**config.mk**
```make
export PLATFORM = ihp-sg13g2
export DESIGN_NAME = proc_sequencer
export DESIGN_NICKNAME = d
export VERILOG_FILES = /design/src/rtl/proc_sequencer.sv
export SDC_FILE = /design/constraint.sdc
export NUM_CORES = 1
export LEC_CHECK = 0
export BUFFER_PORTS_ARGS = -buffer_cell sg13g2_buf_2
export CAP_MARGIN = 10
export CORE_MARGIN = 20
export CORE_UTILIZATION = 50
export CTS_CLUSTER_DIAMETER = 120
export CTS_CLUSTER_SIZE = 4
export DETAILED_ROUTE_END_ITERATION = 16
export GPL_TIMING_DRIVEN = 0
export PLACE_DENSITY = 0.79
export SYNTH_ARGS = -nofsm -noshare
export SYNTH_HDL_FRONTEND = slang
export SYNTH_SLANG_ARGS = --single-unit
```
**constraint.sdc**
```tcl
create_clock -name clk -period 2.3 [get_ports clk]
set_input_delay 0.46 -clock clk [delete_from_list [all_inputs] [get_ports clk]]
set_output_delay 0.46 -clock clk [all_outputs]
set_load 0.03 [all_outputs]
```
**src/rtl/proc_sequencer.sv**
```systemverilog
// ----------------------------------------------------------------------------
// proc_sequencer : fetch/decode/execute controller with PC, flags and retire count
// Revision 1.0 - initial release
// ----------------------------------------------------------------------------
`default_nettype none

module proc_sequencer #(
  parameter int AW = 8,
  parameter int CW = 16
) (
  input  logic          clk,
  input  logic          sys_rst,
  input  logic          start,
  output logic          imem_req,
  output logic [AW-1:0] imem_addr,
  input  logic          imem_ack,
  input  logic [31:0]   imem_rdata,
  output logic [31:0]   ir_out,
  output logic          exec_en,
  input  logic [3:0]    flags_in,
  output logic [3:0]    flags_q,
  output logic [AW-1:0] pc,
  output logic          busy,
  output logic          halted,
  output logic [CW-1:0] retired
);

  typedef enum logic [2:0] {
    S_IDLE   = 3'd0,
    S_FETCH  = 3'd1,
    S_DECODE = 3'd2,
    S_EXEC   = 3'd3,
    S_NEXT   = 3'd4,
    S_HALT   = 3'd5
  } state_t;

  state_t        state_q, state_d;
  logic [AW-1:0] pc_q, pc_d;
  logic [31:0]   ir_q, ir_d;
  logic [3:0]    flags_d;
  logic [CW-1:0] retired_q, retired_d;

  logic [4:0]    opcode;
  logic [AW-1:0] target;
  logic [AW-1:0] pc_inc;
  logic          is_alu;
  logic          is_halt;
  logic          take_jump;
  logic          f_sign, f_zero, f_ovf, f_carry;

  assign opcode  = ir_q[31:27];
  assign target  = ir_q[AW-1:0];
  assign pc_inc  = pc_q + AW'(1);
  assign is_alu  = (opcode <= 5'd11);
  assign is_halt = (opcode == 5'b10101);
  assign {f_sign, f_zero, f_ovf, f_carry} = flags_q;

  // Branch resolution always uses the flags of the most recent ALU commit.
  always_comb begin
    take_jump = 1'b0;
    case (opcode)
      5'b01100: take_jump = 1'b1;
      5'b01101: take_jump = f_carry;
      5'b01110: take_jump = ~f_carry;
      5'b01111: take_jump = f_sign;
      5'b10000: take_jump = ~f_sign;
      5'b10001: take_jump = f_zero;
      5'b10010: take_jump = ~f_zero;
      5'b10011: take_jump = f_ovf;
      5'b10100: take_jump = ~f_ovf;
      default:  take_jump = 1'b0;
    endcase
  end

  always_comb begin
    state_d   = state_q;
    pc_d      = pc_q;
    ir_d      = ir_q;
    flags_d   = flags_q;
    retired_d = retired_q;
    case (state_q)
      S_IDLE, S_HALT: begin
        if (start) begin
          state_d   = S_FETCH;
          pc_d      = '0;
          retired_d = '0;
          flags_d   = '0;
        end
      end
      S_FETCH: begin
        if (imem_ack) begin
          ir_d    = imem_rdata;
          state_d = S_DECODE;
        end
      end
      S_DECODE: state_d = is_alu ? S_EXEC : S_NEXT;
      S_EXEC: begin
        flags_d = flags_in;
        state_d = S_NEXT;
      end
      S_NEXT: begin
        retired_d = retired_q + CW'(1);
        if (is_halt) begin
          state_d = S_HALT;
        end else begin
          state_d = S_FETCH;
          pc_d    = take_jump ? target : pc_inc;
        end
      end
      default: state_d = S_IDLE;
    endcase
  end

  always_ff @(posedge clk or posedge sys_rst) begin
    if (sys_rst) begin
      state_q   <= S_IDLE;
      pc_q      <= '0;
      ir_q      <= '0;
      flags_q   <= '0;
      retired_q <= '0;
    end else begin
      state_q   <= state_d;
      pc_q      <= pc_d;
      ir_q      <= ir_d;
      flags_q   <= flags_d;
      retired_q <= retired_d;
    end
  end

  // Strobes decode straight from state so an async reset clears them at once.
  assign imem_req  = (state_q == S_FETCH);
  assign imem_addr = pc_q;
  assign ir_out    = ir_q;
  assign exec_en   = (state_q == S_EXEC);
  assign pc        = pc_q;
  assign busy      = (state_q == S_FETCH) || (state_q == S_DECODE) ||
                     (state_q == S_EXEC)  || (state_q == S_NEXT);
  assign halted    = (state_q == S_HALT);
  assign retired   = retired_q;

endmodule

`default_nettype wire
```
Yosys cells after proc, flatten, opt, wreduce, memory -nomap -nowiden
Index checks and enable logic that the tools add are counted.
{ "word_totals": {"out_inout_bits": 72, "inputBits": 40, "ff_bits": 63, "word_cells": 56} }
{ "classes": {"n_lt_le_gt_ge": 1, "n_eq_ne": 18, "n_bitwise": 4, "add_sub_neg": 2, "mux": 14, "reduce_logical": 12} }
{ "ops": {"columns": ["cell", "count"], "rows": [
  ["$pmux W16 S2", 1],
  ["$eq A5 B5 Y1 const B", 6],
  ["$mux W8", 3],
  ["$eq A5 B4 Y1 const B", 4],
  ["$add A16 B1 Y16 const B", 1],
  ["$mux W16", 1],
  ["$pmux W8 S2", 1],
  ["$pmux W3 S5", 1],
  ["$mux W3", 4],
  ["$pmux W1 S9", 1],
  ["$add A8 B1 Y8 const B", 1],
  ["$pmux W4 S2", 1],
  ["$reduce_and A2 Y1", 4],
  ["$eq A3 B2 Y1 const B", 2],
  ["$eq A3 B3 Y1 const B", 2],
  ["$le A5 B4 Y1 const B", 1],
  ["$mux W4", 1],
  ["$ne A2 B2 Y1 const B", 2],
  ["$not A1 Y1", 4],
  ["$reduce_bool A2 Y1", 2],
  ["$eq A3 B1 Y1 const B", 1],
  ["$logic_not A3 Y1", 1],
  ["$logic_or A1 B1 Y1", 3],
  ["$reduce_and A3 Y1", 1],
  ["2 further kinds", 2]
]} }

Depth between registers and ports, before layout
Gate-level depths: netlist of the first run.
{ "depth": {"depth_word": 5, "ltp_mapped": 8, "mapped_depth_nobuf": 5} }

Worst setup path after synthesis of the first run
No wires, ideal clock.
{ "synth_timing": {"path_type": "reg2reg", "from": "register retired_q[1], in the netlist retired[1]", "to": "register retired_q[13], in the netlist retired[13]", "path_slack_ps": 1030, "t_arrival_ps": 1151, "period_less_slack_ps": 1270, "required_ps": 2181, "path_buffers": 0, "setup_time_ps": 119, "stages_incl_launch_ff": 6, "path_cell_list": "dfrbpq_1 > and4_1 > and4_1 > nand4_1 > a21o_1 > a21o_1"} }
{ "synth_between": {"elab_chain_cells": 2} }
{ "synth_rtl": {"columns": ["item", "line_no", "text"], "rows": [
  ["from (decl)", "41", "logic [CW-1:0] retired_q, retired_d;"],
  ["from (signal assigned)", "126", "retired_q <= retired_d;"],
  ["$add A16 B1 Y16", "102", "retired_d = retired_q + CW'(1);"],
  ["$pmux W16 S2", "81", "case (state_q)"]
]} }
Every way passes these cells.
A chain may end at the register's enable or synchronous reset.

Final worst setup path of the first run
{ "layout_timing": {"from": "register state_q[2]", "to": "output imem_req"} }
{ "layout_between": {"elab_chain_cells": 1} }
{ "layout_rtl": {"columns": ["item", "line_no", "text"], "rows": [
  ["from (decl)", "37", "state_t state_q, state_d;"],
  ["from (signal assigned)", "122", "state_q <= state_d;"],
  ["$eq A3 B1 Y1", "131", "assign imem_req = (state_q == S_FETCH);"],
  ["to (decl)", "14", "output logic imem_req,"]
]} }
Every way passes these cells.

==> results of run 1 <==
==> layout make-up <==
cell class	instances	area [sq um]
flip-flops and latches	63	3090
fillers	537	3550
clock inverters	1	5.44
repair buffers	138	1200
plain buffers	25	201
clock buffers	17	392
inverters	12	65.3
multi-input cells	217	2470
==> path summary, 6_finish.rpt <==
kind	start	to	slack (ns)	cells past startpoint
worst max-delay path	state_q[2]	imem_req	0.50	6
worst min-delay path	ir_out[10]	ir_out[10]	0.32	1
worst max register to register	state_q[0]	retired[2]	0.71	11
worst min register to register	ir_out[10]	ir_out[10]	0.32	1
max in group asynchronous	sys_rst	ir_out[23]	1.02	6
min in group asynchronous	sys_rst	ir_out[18]	0.53	3
==> cell usage in the layout, fill, tap and decap left out <==
cell      netlist  final
nand3b_1       10     10
buf_8           0     16
nor3_2          1      1
nor4_2          1      1
nand2_2         1      1
a21o_1          8      8
nand2_1        28     28
a221oi_1        4      4
or4_1           9      9
nor2_1         12     12
mux2_1         35     35
a22oi_1         9      9
and3_1          1      1
dfrbpq_1       63     63
nor2_2          2      2
nor2b_1         2      2
and2_1          7      7
a21oi_1        12     12
inv_1          12     13
o21ai_1        25     25
or2_1           1      1
nor3_1          5      5
nand4_1        23     23
buf_2           7    118
buf_1          17     44
buf_4           1      2
nand3_1        13     13
xnor2_1         2      2
nand2b_1        2      2
and4_1          4      4
==> sequential cells by signal, indices dropped and copies added, names as in the netlist <==
signal / count
flags_q: 4
imem_addr: 8
ir_out: 32
retired: 16
state_q: 3
==> per-stage QoR <==
stage          hold WS [ns]  instances  setup WS (ns)
3_3_place_gp          0.308        428          0.100
5_1_grt               0.293        473          0.386
6_report              0.316        473          0.503
2_1_floorplan         0.348        317          0.528
3_5_place_dp          0.309        455          0.680
4_1_cts               0.305        473          0.501
==> kinds of logic (layout without fill, tap and decap cells) <==
logic type / count (synthesis) / count (layout) / share of synthesized area (%)
multiplexers: 35 / 35 / 10.9
XOR/XNOR: 2 / 2 / 0.499
flip-flops: 63 / 63 / 53.0
buffers and inverters: 37 / 193 / 4.58
AO/OA/AOI/OAI: 58 / 58 / 10.2
AND/OR/NAND/NOR: 122 / 122 / 20.8
==> routing by layer <==
metal   vias up  track usage, %  part of all wire (%)
Metal1     1516               -                     -
Metal2     1275            19.3                    51
Metal3       55            13.6                    48
Metal4        0               0                   2.0
Metal5        -               0                     0
==> where the power goes <==
group / switching, W / internal, W
clock: 0.000303 / 0.000524
sequential: 0.000230 / 0.00205
combinational: 0.00104 / 0.000710
==> Yosys cell counts <==
| cell type | count | area (sq um) |
|---|---|---|
| or4_1 | 9 | 131 |
| a21oi_1 | 12 | 109 |
| buf_1 | 17 | 123 |
| mux2_1 | 35 | 635 |
| nor3_1 | 5 | 45.4 |
| nand2b_1 | 2 | 18.1 |
| xnor2_1 | 2 | 29.0 |
| and3_1 | 1 | 12.7 |
| nand4_1 | 23 | 250 |
| a221oi_1 | 4 | 58.1 |
| o21ai_1 | 25 | 227 |
| nor2b_1 | 2 | 18.1 |
| a21o_1 | 8 | 102 |
| buf_2 | 7 | 63.5 |
| buf_4 | 1 | 14.5 |
| nand3b_1 | 10 | 127 |
| and2_1 | 7 | 63.5 |
| inv_1 | 12 | 65.3 |
| a22oi_1 | 9 | 97.6 |
| or2_1 | 1 | 9.07 |
| nor4_2 | 1 | 21.8 |
| nor3_2 | 1 | 16.3 |
| nor2_1 | 12 | 87.1 |
| nand3_1 | 13 | 118 |
| nor2_2 | 2 | 21.8 |
| dfrbpq_1 | 63 | 3090 |
| and4_1 | 4 | 58.1 |
| nand2_2 | 1 | 10.9 |
| nand2_1 | 28 | 203 |
==> results.cfg, run 1 <==
[grt]
antenna_found_initial = 0
grt_overflow = 0
grt_start_max_net_pins = 17
track_usage_pct = 8.08
grt_pass1_wl_microns = 19500
grt_pass1_vias = 2992

[final_layout]
final_util_pct = 67.6
area_growth_pct = 27.5
drive_above_1_share_pct = 29.8
antenna_cells = 0
final_design_area_no_fill_sq_mm = 0.00742
nets = 514

[floorplanning]
die_h_microns = 148
rows = 27
nWellTaps = 0
die_x_microns = 148
dieArea_sq_mm = 0.0219
start_util_pct = 53.1
pin_count = 112
fp.coreArea_sq_mm = 0.0110

[critical_path]
worstPathRequired_ns = 1.84
crit_chain = buf_1, buf_1, inv_1, buf_1, and2_1, buf_2
critPathMaxStageDelay_ns = 0.22
path_class = reg -> out
cpLargestDelayFamily = buffers and inverters
worst-path-buf-inv = 5
start_kind = flop
crit_fanout = 8
cp-end-kind = output port
crit_path_frequent_cell = buf_1
cp.arrival_ns = 1.34
crit_slowest_cell = dfrbpq_1

[placed_design]
hpwlAfterDp_microns = 10200
place_area_sq_mm = 0.00703
gp_congestion = 0.583
port_buffers = 111

[cts]
postCtsHoldBufs = 0
post_cts.repair.setup_buffers = 0
clock_sinks = 63
cts_root_buffer = buf_4
clk_pin_slew_ns = 0.03
insertion_delay_ns = 0.33
cts_inserted_buffers = 17
cts_tree = built
ctsHtreeMaxLevel = 4
cts_buffer_depth = 2
cts_resized = 0

[timing]
fin_skew_ns = 0.00429
relSlewSlack_pct = 88.1
timing.fmax_mhz = 556
tightest_slew_ns = 0.298
fin_crit_sh_pct = 78.1
drv_fanout = 1
hold_viol = 0
rsz0062_at_grt = no
setup_viol = 0
fin_setup_tns_ns = 0
slew_violations = 0
fin_crit_ns = 1.80

[detailed_routing]
avgViaCountPerCell = 6.02
vias = 2846
drtPass1Iterations = 4
antenna_left = 0
wirelength_microns = 12800
drc = 0
drt_iter0_markers = 157
metal2_length_microns = 6440
dr_wl_metal3_microns = 6070
metal4_length_microns = 249
wire_per_inst_microns = 27.0

[yosys]
syn_nets = 357
ys_types = 29
netlist_instances = 317
synth_seq_area_share_pct = 53.0
syn_area_per_cell_sq_um = 18.4
yosysWarnings = 1
netlist_area_sq_mm = 0.00582
synth_seq_cells = 63

[job]
drv_cap = 0

[run_status]
status = finished with violations
violations = fanout limit

[hold_path]
min_path_type = reg -> reg

[power]
power_density_mw_per_mm2 = 653
cellLeakagePower_nw = 271
vdd_drop_max_mv = 8.57
finalPower_w = 0.00485
(Power assumes the default switching activity.)
==> run 2: changes to the inputs <==
==> constraint.sdc (replaced) <==
create_clock -name clk -period 1.8 [get_ports clk]
set_input_delay 0.36 -clock clk [delete_from_list [all_inputs] [get_ports clk]]
set_output_delay 0.36 -clock clk [all_outputs]
set_load 0.03 [all_outputs]
==> results.cfg, run 2 (same netlist as run 1, synthesis figures left out) <==
[critical_path]
cp.arrival_ns = 1.26
cp-end-kind = output port
crit_fanout = 8
worstPathRequired_ns = 1.44
path_class = reg -> out
start_kind = flop

[detailed_routing]
wirelength_microns = 12800
wire_per_inst_microns = 27.1
metal2_length_microns = 6500
drt_iter0_markers = 179
antenna_left = 0
dr_wl_metal3_microns = 6070
metal4_length_microns = 239
top_layer = Metal4
drtPass1Iterations = 4
drc = 0
avgViaCountPerCell = 6.04
vias = 2858

[power]
p_seq_share_pct = 46.9
clockPowerShare_pct = 17.1
internal_power_w = 0.00419
p_sw_w = 0.00201
cellLeakagePower_nw = 271
vdd_drop_max_mv = 11.0
combinationalPowerShare_pct = 36.0
switching_share_pct = 32.4
power_density_mw_per_mm2 = 835

[floorplanning]
die_x_microns = 148
die_h_microns = 148
nWellTaps = 0
dieArea_sq_mm = 0.0219
rows = 27
pin_count = 112
fp.coreArea_sq_mm = 0.0110
start_util_pct = 53.1

[cts]
post_cts.repair.setup_buffers = 0
postCtsHoldBufs = 0
cts_buffer_depth = 2
clk_pin_slew_ns = 0.03
cts_tree = built
cts_inserted_buffers = 17
ctsHtreeMaxLevel = 4
clock_sinks = 63
cts_root_buffer = buf_4
cts_resized = 0
insertion_delay_ns = 0.33

[placed_design]
hpwlAfterDp_microns = 10200
gp_congestion = 0.583
port_buffers = 111
place_area_sq_mm = 0.00703

[timing]
fin_crit_sh_pct = 90.1
hold_viol = 0
fin_crit_ns = 1.62
relSlewSlack_pct = 88.1
drv_fanout = 1
timing.fmax_mhz = 616
fin_skew_ns = 0.00429
tightest_slew_ns = 0.298
hold_ws_ns = 0.216
setup_viol = 0
rsz0062_at_grt = no
slew_violations = 0

[grt]
grt_start_max_net_pins = 17
grt_pass1_wl_microns = 19500
grt_overflow = 0
grt_pass1_vias = 2992
antenna_found_initial = 0
track_usage_pct = 8.08

[final_layout]
final_design_area_no_fill_sq_mm = 0.00742
final_cell_mix = buf_2, dfrbpq_1, buf_1, mux2_1, nand2_1
area_growth_pct = 27.5
largest_reg_flops = 32
antenna_cells = 0
nets = 514
fillCellCount = 536
drive_above_1_share_pct = 30.0
layout_commonest_cell = buf_2

[run_status]
violations = fanout limit
status = finished with violations

[job]
drv_cap = 0

[hold_path]
min_path_type = in -> reg
==> run 2: cell count changes in the layout (fill, tap and decap cells not counted) <==
cell,previous run,this run
buf_1,44,43
buf_2,118,119
==> run 2: metrics by stage <==
stage / instances / total power [W] / setup TNS [ns] / util (%) / setup slack, ns
floorplan: 317 / 0.00434 / 0 / - / 0.128
global placement: 428 / 0.00506 / -18.06 / 62.2 / -0.300
detailed placement: 455 / 0.00517 / 0 / 64.0 / 0.216
CTS: 473 / 0.00624 / 0 / 67.6 / 0.101
global route: 473 / 0.00649 / 0 / 67.7 / 0.0578
finish: 473 / 0.00620 / 0 / 67.7 / 0.178
==> run 2: power groups by stage <==
stage | Sequential (W) | Combinational [W] | Clock [W]
after floorplan | 0.00332 | 0.00102 | 0
after CTS | 0.00291 | 0.00225 | 0.00107
after detailed placement | 0.00293 | 0.00225 | 0
after global routing | 0.00296 | 0.00240 | 0.00113
final | 0.00291 | 0.00224 | 0.00106
after global placement | 0.00293 | 0.00213 | 0
==> run 2: layer usage <==
metal	vias up	track usage (%)
Metal2	1283	19.3
Metal1	1518	-
Metal4	0	0
Metal3	57	13.6
Metal5	-	0
==> run 2: worst paths after layout <==
check                         startpoint    endpoint  slack [ns]  depth (start not counted)
hold / removal             imem_rdata[1]   ir_out[1]        0.22                          2
hold reg to reg               ir_out[10]  ir_out[10]        0.32                          1
max in group asynchronous        sys_rst  ir_out[23]        0.62                          6
setup reg to reg              state_q[0]  retired[2]        0.21                         11
min in group asynchronous        sys_rst  ir_out[18]        0.43                          3
setup / recovery              state_q[2]    imem_req        0.18                          6
==> run 2: worst max-delay path: stages, from the launching register on <==
cell and delay, ns:
dfrbpq_1 0.20, buf_1 0.11, buf_2 0.13, inv_1 0.08, buf_1 0.17, and2_1 0.12, buf_2 0.11
==> run 2: area by class of cell <==
type	instances	area (sq um)	share of cell area, %
timing repair buffer	138	1200	16.2
buffer	25	201	2.71
clock buffer	17	392	5.28
inverter	12	65.3	0.880
clock inverter	1	5.44	0.0733
multi-input combinational	217	2470	33.3
sequential	63	3090	41.6
==> run 3: changes to the inputs <==
--- a/config.mk
+++ b/config.mk
@@ -8,12 +8,12 @@
 export BUFFER_PORTS_ARGS = -buffer_cell sg13g2_buf_2
 export CAP_MARGIN = 10
 export CORE_MARGIN = 20
-export CORE_UTILIZATION = 50
+export CORE_UTILIZATION = 47
 export CTS_CLUSTER_DIAMETER = 120
 export CTS_CLUSTER_SIZE = 4
 export DETAILED_ROUTE_END_ITERATION = 16
 export GPL_TIMING_DRIVEN = 0
-export PLACE_DENSITY = 0.79
+export PLACE_DENSITY = 0.78
 export SYNTH_ARGS = -nofsm -noshare
 export SYNTH_HDL_FRONTEND = slang
 export SYNTH_SLANG_ARGS = --single-unit
==> constraint.sdc (replaced) <==
create_clock -name clk -period 1.3 [get_ports clk]
set_input_delay 0.26 -clock clk [delete_from_list [all_inputs] [get_ports clk]]
set_output_delay 0.26 -clock clk [all_outputs]
set_load 0.03 [all_outputs]
==> results.cfg, run 3 (same netlist as run 1, synthesis figures left out) <==
[cts]
clock_sinks = 63
insertion_delay_ns = 0.33
cts_root_buffer = buf_4
ctsHtreeMaxLevel = 4
cts_inserted_buffers = 17
cts_buffer_depth = 2
cts_tree = built
clk_pin_slew_ns = 0.03
postCtsHoldBufs = 0

[detailed_routing]
wirelength_microns = 13700
drt_iter0_markers = 134
avgViaCountPerCell = 6.18
wire_per_inst_microns = 28.2
vias = 3012
drc = 0
metal2_length_microns = 7670
metal4_length_microns = 499
drtPass1Iterations = 4
antenna_left = 0
dr_wl_metal3_microns = 5550

[job]
drv_cap = 0

[timing]
relSlewSlack_pct = 90.8
rsz0062_at_grt = yes
fin_crit_ns = 1.25
drv_fanout = 1
tightest_slew_ns = 0.232
fin_skew_ns = 0.00446
fin_crit_sh_pct = 96.2
hold_viol = 0
setup_viol = 0
worst_slack_ns = 0.0493
slew_violations = 0
timing.fmax_mhz = 800

[power]
power_density_mw_per_mm2 = 1150
p_seq_share_pct = 45.3
vdd_drop_max_mv = 14.3
combinationalPowerShare_pct = 38.2
internal_power_w = 0.00604
clockPowerShare_pct = 16.5
cellLeakagePower_nw = 303
p_sw_w = 0.00289
switching_share_pct = 32.3

[grt]
grt_overflow = 0
antenna_found_initial = 0
grt_pass1_vias = 2987
track_usage_pct = 8.09
grt_pass1_wl_microns = 20900
grt_start_max_net_pins = 17

[placed_design]
hpwlAfterDp_microns = 10400
post-place-ws_ns = -0.265
port_buffers = 111
gp_congestion = 0.538

[critical_path]
crit_fanout = 8
rrSetupSlack_ns = 0.06
cp.arrival_ns = 0.99
cp-end-kind = output port
path_class = reg -> out
start_kind = flop
worstPathRequired_ns = 1.04

[floorplanning]
nWellTaps = 0
dieArea_sq_mm = 0.0229
fp.coreArea_sq_mm = 0.0117
pin_count = 112
start_util_pct = 49.6
rows = 28
die_h_microns = 151
die_x_microns = 151

[final_layout]
antenna_cells = 0
nets = 528
final_cell_mix = buf_2, dfrbpq_1, buf_1, mux2_1, nand2_1
largest_reg_flops = 32
drive_above_1_share_pct = 34.7
area_growth_pct = 33.6
final_util_pct = 66.3
fillCellCount = 580
layout_commonest_cell = buf_2

[run_status]
status = finished with violations
violations = fanout limit

[hold_path]
min_path_type = in -> reg
-- run 3: repair_timing --
item / in CTS / in global routing
endpoints found under the setup margin: 51 / 38
resized for setup: 19 / 26
pin swaps: 4 / 11
setup buffers: 8 / 8
cloned: 0 / 0
-- run 3: critical path: stages, from the launching register on --
cell	delay, ns
dfrbpq_1	0.17
buf_4	0.09
buf_8	0.08
nor2b_2	0.12
and2_1	0.12
buf_8	0.09
-- run 3: path summary, 6_finish.rpt --
path                            depth (start not counted)           start          to
worst min register to register                          1      ir_out[24]  ir_out[24]
worst max-delay path                                    5      state_q[0]    imem_req
worst max register to register                          7      state_q[0]   ir_out[6]
max in group asynchronous                               6         sys_rst  retired[7]
min in group asynchronous                               3         sys_rst  retired[8]
worst min-delay path                                    2  imem_rdata[26]  ir_out[26]
-- run 3: stage by stage --
stage / cell area, sq um / total power, W / TNS, ns / hold WS (ns) / cells
2_1_floorplan: 5820 / 0.00600 / 0 / 0.348 / 317
3_3_place_gp: 6830 / 0.00701 / 0 / 0.307 / 428
3_5_place_dp: 7030 / 0.00719 / -7.82 / 0.309 / 456
4_1_cts: 7540 / 0.00877 / 0 / 0.104 / 480
5_1_grt: 7780 / 0.00931 / -0.0749 / 0.0881 / 487
6_report: 7780 / 0.00893 / 0 / 0.119 / 487
-- run 3: power by group through the flow --
stage / Combinational [W] / Sequential [W] / Clock, W
global placement: 0.00296 / 0.00405 / 0
detailed placement: 0.00313 / 0.00406 / 0
CTS: 0.00323 / 0.00405 / 0.00149
floorplan: 0.00142 / 0.00459 / 0
global route: 0.00363 / 0.00412 / 0.00156
finish: 0.00341 / 0.00405 / 0.00147
-- run 3: area by class of cell --
| type | count | area, sq um | share of cell area [%] |
|---|---|---|---|
| sequential | 63 | 3090 | 39.7 |
| inverter | 12 | 67.1 | 0.863 |
| clock buffer | 17 | 392 | 5.04 |
| timing repair buffer | 155 | 1500 | 19.3 |
| buffer | 22 | 225 | 2.89 |
| multi-input combinational | 217 | 2500 | 32.1 |
| clock inverter | 1 | 5.44 | 0.0700 |
-- run 3: per-layer routing --
layer | GRT usage (%) | part of all wire (%) | vias to the layer above
Metal1 | - | - | 1544
Metal3 | 11.4 | 40 | 99
Metal2 | 22.3 | 56 | 1369
Metal4 | 0 | 3.6 | 0
Metal5 | 0 | 0 | -
